File: config.mk
export PLATFORM = asap7
export DESIGN_NAME = uart_tx_scheduler_flat
export DESIGN_NICKNAME = d
export VERILOG_FILES = /design/src/rtl/uart_pkg.sv /design/src/rtl/uart_tx_scheduler_if.sv /design/src/rtl/uart_sync_fifo.sv /design/src/rtl/uart_tx_scheduler.sv /design/src/flat_wrapper.sv
export SDC_FILE = /design/constraint.sdc
export NUM_CORES = 1
export LEC_CHECK = 0
export ABC_AREA = 1
export BUFFER_PORTS_ARGS = -buffer_cell BUFx2_ASAP7_75t_R
export CAP_MARGIN = 20
export CORE_MARGIN = 2
export CORE_UTILIZATION = 35
export CORNER = BC
export CTS_CLUSTER_SIZE = 28
export DETAILED_ROUTE_END_ITERATION = 10
export GPL_TIMING_DRIVEN = 0
export PLACE_DENSITY_LB_ADDON = 0.15
export RECOVER_POWER = 25
export SLEW_MARGIN = 20
export SYNTH_ARGS = -nofsm -noshare
export SYNTH_HDL_FRONTEND = slang
export SYNTH_SLANG_ARGS = --single-unit
File: constraint.sdc
# times in ps, capacitances in fF
create_clock -name pClk -period 480 [get_ports pClk]
set_clock_uncertainty 15 [all_clocks]
set_input_delay 96 -clock pClk [delete_from_list [all_inputs] [get_ports pClk]]
set_output_delay 96 -clock pClk [all_outputs]
set_load 0.5 [all_outputs]
File: src/rtl/uart_pkg.sv
// ============================================================================
// uart_pkg : shared types and constants for the UART TX scheduling slice
// Rev 1.0
// ============================================================================
`default_nettype none

package uart_pkg;

    localparam int         UART_DW  = 8;
    localparam logic [7:0] ADDR_TXB = 8'h00;
    localparam logic [7:0] ADDR_RXB = 8'h01;

    typedef enum logic [2:0] {
        S_IDLE      = 3'd0,
        S_START     = 3'd1,
        S_WAIT_ACK  = 3'd2,
        S_WAIT_DONE = 3'd3,
        S_GAP       = 3'd4
    } tx_state_t;

endpackage

`default_nettype wire

File: src/rtl/uart_tx_scheduler_if.sv
// ============================================================================
// uart_tx_scheduler_if : CPU push, transmitter handshake and status signals
// Rev 1.0
// ============================================================================
`default_nettype none

interface uart_tx_scheduler_if #(
    parameter int DEPTH = 4
);
    localparam int LW = $clog2(DEPTH) + 1;

    logic                         WrStrobe;
    logic [uart_pkg::UART_DW-1:0] WrData;
    logic                         Enable;
    logic                         TxBusy;
    logic                         TxDone;
    logic                         ClrOvf;
    logic                         TxStart;
    logic [uart_pkg::UART_DW-1:0] TxData;
    logic                         Empty;
    logic                         Full;
    logic [LW-1:0]                Level;
    logic                         Overflow;
    logic                         Idle;

    modport master (
        output WrStrobe, WrData, Enable, TxBusy, TxDone, ClrOvf,
        input  TxStart, TxData, Empty, Full, Level, Overflow, Idle
    );

    modport slave (
        input  WrStrobe, WrData, Enable, TxBusy, TxDone, ClrOvf,
        output TxStart, TxData, Empty, Full, Level, Overflow, Idle
    );

endinterface

`default_nettype wire

File: src/rtl/uart_sync_fifo.sv
// ============================================================================
// uart_sync_fifo : synchronous FIFO, extra pointer bit separates full/empty
// Rev 1.0
// ============================================================================
`default_nettype none

module uart_sync_fifo #(
    parameter int DEPTH = 4,
    parameter int WIDTH = 8
) (
    input  wire logic                     pClk,
    input  wire logic                     pReset,
    input  wire logic                     i_push,
    input  wire logic                     i_pop,
    input  wire logic [WIDTH-1:0]         i_wdata,
    output logic      [WIDTH-1:0]         o_rdata,
    output logic                          o_full,
    output logic                          o_empty,
    output logic      [$clog2(DEPTH):0]   o_level
);

    localparam int AW = $clog2(DEPTH);

    logic [WIDTH-1:0] r_mem [DEPTH];
    logic [AW:0]      r_wr_ptr;
    logic [AW:0]      r_rd_ptr;
    logic             w_do_push;
    logic             w_do_pop;

    assign w_do_push = i_push && !o_full;
    assign w_do_pop  = i_pop  && !o_empty;

    // Storage is not reset; the pointers alone define which entries are valid.
    always_ff @(posedge pClk) begin
        if (w_do_push) begin
            r_mem[r_wr_ptr[AW-1:0]] <= i_wdata;
        end
    end

    always_ff @(posedge pClk or negedge pReset) begin
        if (!pReset) begin
            r_wr_ptr <= '0;
            r_rd_ptr <= '0;
        end else begin
            if (w_do_push) r_wr_ptr <= r_wr_ptr + 1'b1;
            if (w_do_pop)  r_rd_ptr <= r_rd_ptr + 1'b1;
        end
    end

    assign o_rdata = r_mem[r_rd_ptr[AW-1:0]];
    assign o_level = r_wr_ptr - r_rd_ptr;
    assign o_empty = (r_wr_ptr == r_rd_ptr);
    assign o_full  = (r_wr_ptr[AW] != r_rd_ptr[AW]) &&
                     (r_wr_ptr[AW-1:0] == r_rd_ptr[AW-1:0]);

endmodule

`default_nettype wire

File: src/rtl/uart_tx_scheduler.sv
// ============================================================================
// uart_tx_scheduler : queues CPU bytes and paces them into the UART shifter
// Rev 1.0
// ============================================================================
`default_nettype none

module uart_tx_scheduler
    import uart_pkg::*;
#(
    parameter int DEPTH      = 4,
    parameter int GAP_CYCLES = 0,
    parameter int GW         = 8
) (
    input  wire logic          pClk,
    input  wire logic          pReset,
    uart_tx_scheduler_if.slave bus
);

    localparam int            LW         = $clog2(DEPTH) + 1;
    localparam logic [GW-1:0] c_GAP_LOAD = GW'(GAP_CYCLES);

    tx_state_t            r_state;
    logic                 r_tx_start;
    logic [UART_DW-1:0]   r_tx_data;
    logic [GW-1:0]        r_gap_cnt;
    logic                 r_overflow;

    logic                 w_full;
    logic                 w_empty;
    logic [LW-1:0]        w_level;
    logic [UART_DW-1:0]   w_head;
    logic                 w_push;
    logic                 w_drop;
    logic                 w_pop;

    // Full is the registered occupancy, so a pop in the same cycle never frees room.
    assign w_push = bus.WrStrobe && !w_full;
    assign w_drop = bus.WrStrobe &&  w_full;
    assign w_pop  = (r_state == S_IDLE) && bus.Enable && !w_empty && !bus.TxBusy;

    uart_sync_fifo #(
        .DEPTH (DEPTH),
        .WIDTH (UART_DW)
    ) u_fifo (
        .pClk    (pClk),
        .pReset  (pReset),
        .i_push  (w_push),
        .i_pop   (w_pop),
        .i_wdata (bus.WrData),
        .o_rdata (w_head),
        .o_full  (w_full),
        .o_empty (w_empty),
        .o_level (w_level)
    );

    always_ff @(posedge pClk or negedge pReset) begin
        if (!pReset) begin
            r_overflow <= 1'b0;
        end else if (w_drop) begin
            r_overflow <= 1'b1;
        end else if (bus.ClrOvf) begin
            r_overflow <= 1'b0;
        end
    end

    always_ff @(posedge pClk or negedge pReset) begin
        if (!pReset) begin
            r_state    <= S_IDLE;
            r_tx_start <= 1'b0;
            r_tx_data  <= '0;
            r_gap_cnt  <= '0;
        end else begin
            r_tx_start <= 1'b0;
            case (r_state)
                S_IDLE: begin
                    if (w_pop) begin
                        r_tx_data  <= w_head;
                        r_tx_start <= 1'b1;
                        r_state    <= S_START;
                    end
                end
                S_START: begin
                    r_state <= S_WAIT_ACK;
                end
                S_WAIT_ACK: begin
                    if (bus.TxDone) begin
                        r_gap_cnt <= c_GAP_LOAD;
                        r_state   <= (GAP_CYCLES == 0) ? S_IDLE : S_GAP;
                    end else if (bus.TxBusy) begin
                        r_state <= S_WAIT_DONE;
                    end
                end
                S_WAIT_DONE: begin
                    if (bus.TxDone) begin
                        r_gap_cnt <= c_GAP_LOAD;
                        r_state   <= (GAP_CYCLES == 0) ? S_IDLE : S_GAP;
                    end
                end
                S_GAP: begin
                    // Leaving on a count of 1 yields exactly GAP_CYCLES cycles here.
                    r_gap_cnt <= r_gap_cnt - 1'b1;
                    if (r_gap_cnt <= 1) begin
                        r_state <= S_IDLE;
                    end
                end
                default: begin
                    r_state <= S_IDLE;
                end
            endcase
        end
    end

    assign bus.TxStart  = r_tx_start;
    assign bus.TxData   = r_tx_data;
    assign bus.Empty    = w_empty;
    assign bus.Full     = w_full;
    assign bus.Level    = w_level;
    assign bus.Overflow = r_overflow;
    assign bus.Idle     = (r_state == S_IDLE) && w_empty;

endmodule

`default_nettype wire

File: src/flat_wrapper.sv
// flat-port wrapper written by rule: the top's interface ports become plain ports
module uart_tx_scheduler_flat import uart_pkg::*;
#(
    parameter int DEPTH      = 4,
    parameter int GAP_CYCLES = 0,
    parameter int GW         = 8
)
  (pClk, pReset, bus_WrStrobe, bus_WrData, bus_Enable, bus_TxBusy, bus_TxDone, bus_ClrOvf, bus_TxStart, bus_TxData, bus_Empty, bus_Full, bus_Level, bus_Overflow, bus_Idle);
  uart_tx_scheduler_if #(.DEPTH(DEPTH)) bus_i ();
  input  wire logic pClk;
  input  wire logic pReset;
  input wire logic [$bits(bus_i.WrStrobe)-1:0] bus_WrStrobe;
  input wire logic [$bits(bus_i.WrData)-1:0] bus_WrData;
  input wire logic [$bits(bus_i.Enable)-1:0] bus_Enable;
  input wire logic [$bits(bus_i.TxBusy)-1:0] bus_TxBusy;
  input wire logic [$bits(bus_i.TxDone)-1:0] bus_TxDone;
  input wire logic [$bits(bus_i.ClrOvf)-1:0] bus_ClrOvf;
  output wire logic [$bits(bus_i.TxStart)-1:0] bus_TxStart;
  output wire logic [$bits(bus_i.TxData)-1:0] bus_TxData;
  output wire logic [$bits(bus_i.Empty)-1:0] bus_Empty;
  output wire logic [$bits(bus_i.Full)-1:0] bus_Full;
  output wire logic [$bits(bus_i.Level)-1:0] bus_Level;
  output wire logic [$bits(bus_i.Overflow)-1:0] bus_Overflow;
  output wire logic [$bits(bus_i.Idle)-1:0] bus_Idle;
  assign bus_i.WrStrobe = bus_WrStrobe;
  assign bus_i.WrData = bus_WrData;
  assign bus_i.Enable = bus_Enable;
  assign bus_i.TxBusy = bus_TxBusy;
  assign bus_i.TxDone = bus_TxDone;
  assign bus_i.ClrOvf = bus_ClrOvf;
  assign bus_TxStart = bus_i.TxStart;
  assign bus_TxData = bus_i.TxData;
  assign bus_Empty = bus_i.Empty;
  assign bus_Full = bus_i.Full;
  assign bus_Level = bus_i.Level;
  assign bus_Overflow = bus_i.Overflow;
  assign bus_Idle = bus_i.Idle;
  uart_tx_scheduler #(.DEPTH(DEPTH), .GAP_CYCLES(GAP_CYCLES), .GW(GW)) u_core (.pClk(pClk), .pReset(pReset), .bus(bus_i));
endmodule
==> flow_summary_export.csv <==
group,metric,value,unit
run_status,status,"completed",
worst_setup_path,cp-start-kind,"flip-flop",
route,wl_per_cell,1.70,um
layout,mostFrequentLayoutCells,"INVx1, NAND2x1, BUFx2",
timing,finalMaxSlewViolations,0,
floorplanning,die_y,14.6,um
synth,synth_top_area_cell,"DFFHQNx1",
synth,synth-seq-cells,50,
synth,syn-mean-instance-area,0.132,um^2
cts,post_cts_resize_count,0,
cts,clockBufferDepth,2,
power,p_int,0.000560,W
power,p_switching,0.000412,W
worst_setup_path,endpoint_kind,"output port",
route,drt-initial-drc-count,24,
placement,gp_congestion,0.537,
synth,ys_warn_count,1,
synth,synthCells,299,
synth,synth_area_leaders,"DFFHQNx1, DFFASRHQNx1, NAND2x1",
worst_setup_path,arrival,286,ps
power,combPwrFrac,58.1,%
global_routing,grtUsageTotal,4.33,%
layout,finalNonFillerCells,430,
power,switching_share,42.4,%
power,powerDensity,21400,nW/um^2
global_routing,grt_pass1_wl,1170,um
timing,max_freq,2.52,GHz
timing,rsz0062_at_grt,"false",
worst_setup_path,crit_slowest_cell,"BUFx2",
worst_setup_path,crit_chain,"BUFx2 > BUFx3 > INVx1 > BUFx2 > FAx1 > XNOR2x2 > BUFx2",
synth,synth_area,39.5,um^2
layout,layout_commonest_cell,"INVx1",
route,dr.pass1.iters,2,
route,drt_wl_total,730,um
cts,clk_pin_slew_worst_paths,31,ps
synth,seq_area_frac_synth,40.9,%
timing,layout_worst_path_cycle_share,82.7,%
timing,hold_viol,0,
worst_setup_path,cpMostUsedCell,"BUFx2",
floorplanning,coreArea,108,um^2
cts,cts_tree,"done",
cts,cts_hold_buf,0,
placement,place.port_buffers,30,
cts,clock_latency,42,ps
layout,nFillCells,584,
route,drcViolationCount,0,
worst_setup_path,path_class,"flip-flop to output port",
floorplanning,initial_utilization,36.6,%
floorplanning,die_area,214,um^2
layout,drive_gt1_share,21.2,%
timing,final-setup-viol-count,0,
placement,place_ws,133,ps
route,detailroute.via_count,2407,
placement,post-dp-hpwl,557,um
power,peakVddDrop,4.75,mV
timing,setup_ws,83.0,ps
layout,area_delta_synth_final,14.7,%
run,max_cap_violations,0,
route,viasPerCell,5.60,
synth,synth_top_area_share,23.6,%
synth,yosysUniqueCellTypes,26,
route,wl_m3,339,um
cts,htreeDepth,2,
timing,final.setup.tns,0,ps
worst_setup_path,cp_top_family,"buffers and inverters",
route,wl_m2,335,um
cts,cts_setup_buffers,0,
power,seqPwrFrac,33.7,%
floorplanning,chipWidth,14.6,um
timing,tightest_slew,88.5,ps
timing,period_minus_slack,397,ps
worst_setup_path,critPathMaxStageDelay,43,ps
global_routing,grt_pass1_vias,2254,
route,antenna_left,0,
global_routing,grt_max_degree,19,
cts,cts_buffers,5,
cts,clock-sinks,50,
worst_hold_path,min_path_type,"flip-flop to flip-flop",
worst_setup_path,path_buf_inv,5,
cts,root_buffer,"BUFx2",
layout,final_nets,369,
power,leakage,24.5,nW
layout,antenna_cells,0,
timing,max-slew-margin-rel,72.4,%
worst_setup_path,required,369,ps
global_routing,overflow,0,
layout,post-route-util,41.9,%
floorplanning,io_pins,31,
route,route.m4.wl,42,um
power,power.share.clock,8.2,%
placement,placedCellCount,422,
worst_setup_path,cp_max_fo,10,
floorplanning,rows,38,
cells in the mapped netlist, drive strengths merged:
cell type / n
AND3: 2
BUF: 12
DFFHQN: 32
NAND3: 16
AO32: 2
NOR2: 10
AOI22: 8
AOI21: 1
AO21: 16
INV: 64
XOR2: 6
XNOR2: 5
DFFASRHQN: 18
AND2: 2
OAI21: 34
NAND2: 58
OA21: 10
OR3: 1
FA: 1
TIEHI: 1
area by class of cell:
| cell class | count | area (um^2) | share of cell area (%) |
|---|---|---|---|
| tap | 76 | 2.22 | 4.89 |
| clock buffer | 6 | 0.598 | 1.32 |
| timing repair buffer | 30 | 2.19 | 4.83 |
| clock inverter | 2 | 0.102 | 0.225 |
| buffer | 12 | 1.37 | 3.03 |
| tie | 18 | 0.787 | 1.74 |
| multi-input combinational | 172 | 19.1 | 42.1 |
| inverter | 64 | 2.80 | 6.18 |
| sequential | 50 | 16.2 | 35.7 |
worst paths after layout:
| check | startpoint | end | slack (ps) | cells past startpoint |
|---|---|---|---|---|
| worst max-delay path | u_core.u_fifo.r_wr_ptr[1]$_DFFE_PN0P_ | bus_Level[2] | 83 | 7 |
| worst min-delay path | u_core.u_fifo.r_mem[0][2]$_DFFE_PP_ | u_core.u_fifo.r_mem[0][2]$_DFFE_PP_ | 29 | 3 |
| worst max register to register | u_core.u_fifo.r_rd_ptr[1]$_DFFE_PN0P_ | u_core.u_fifo.r_wr_ptr[1]$_DFFE_PN0P_ | 241 | 6 |
| worst min register to register | u_core.u_fifo.r_mem[0][2]$_DFFE_PP_ | u_core.u_fifo.r_mem[0][2]$_DFFE_PP_ | 29 | 3 |
| max in group asynchronous | pReset | u_core.bus.TxData[3]$_DFFE_PN0P_ | 393 | 1 |
| min in group asynchronous | pReset | u_core.bus.Overflow$_DFFE_PN0P_ | 40 | 1 |
power groups by stage:
stage / clock [W] / combinational (W) / sequential (W)
2_1_floorplan: 0 / 0.000480 / 0.000331
4_1_cts: 0.0000822 / 0.000574 / 0.000328
6_report: 0.0000797 / 0.000564 / 0.000328
5_1_grt: 0.0000869 / 0.000595 / 0.000333
3_3_place_gp: 0 / 0.000570 / 0.000334
3_5_place_dp: 0 / 0.000573 / 0.000335
cells by family (layout without fill, tap and decap cells):
family          after synthesis  in the layout  share of synthesized area [%]
simple gates                 89             89                           23.4
buf+inv                      76            114                           10.6
compound gates               71             71                           20.0
flops                        50             50                           40.9
xor+xnor                     11             11                           4.50
fa+ha+maj                     1              1                          0.517
other cells                   1             18                          0.111
flip-flops by register name (all words and copies together), names as in the netlist:
name,count
u_core.bus.TxStart,1
u_core.u_fifo.r_mem,32
u_core.u_fifo.r_rd_ptr,3
u_core.u_fifo.r_wr_ptr,3
u_core.bus.TxData,8
u_core.bus.Overflow,1
u_core.r_state,2
metal layers:
metal	global-route usage (%)	up-vias	share of wire, %
M1	-	1007	-
M2	10.5	1329	46
M3	8.11	56	46
M4	1.58	15	5.8
M5	0.924	0	1.6
M6	0	0	0
M7	0	-	0
worst register-to-register path, stage delays in order (launching register included):
cell and delay (ps):
DFFASRHQNx1 52, BUFx2 26, XOR2x2 23, NOR2x1 13
AOI21x1 22, NAND2x1 49, XOR2x1 25
stage by stage:
step | total power, W | instance area [um^2] | hold WS, ps
after floorplan | 0.000811 | 40.2 | 26.8
after global placement | 0.000905 | 44.6 | 28.2
after detailed placement | 0.000908 | 44.6 | 28.5
after CTS | 0.000985 | 45.3 | 29.9
after global routing | 0.00102 | 45.3 | 32.1
final | 0.000971 | 45.3 | 29.5
Power figures use the tool's default switching activity.
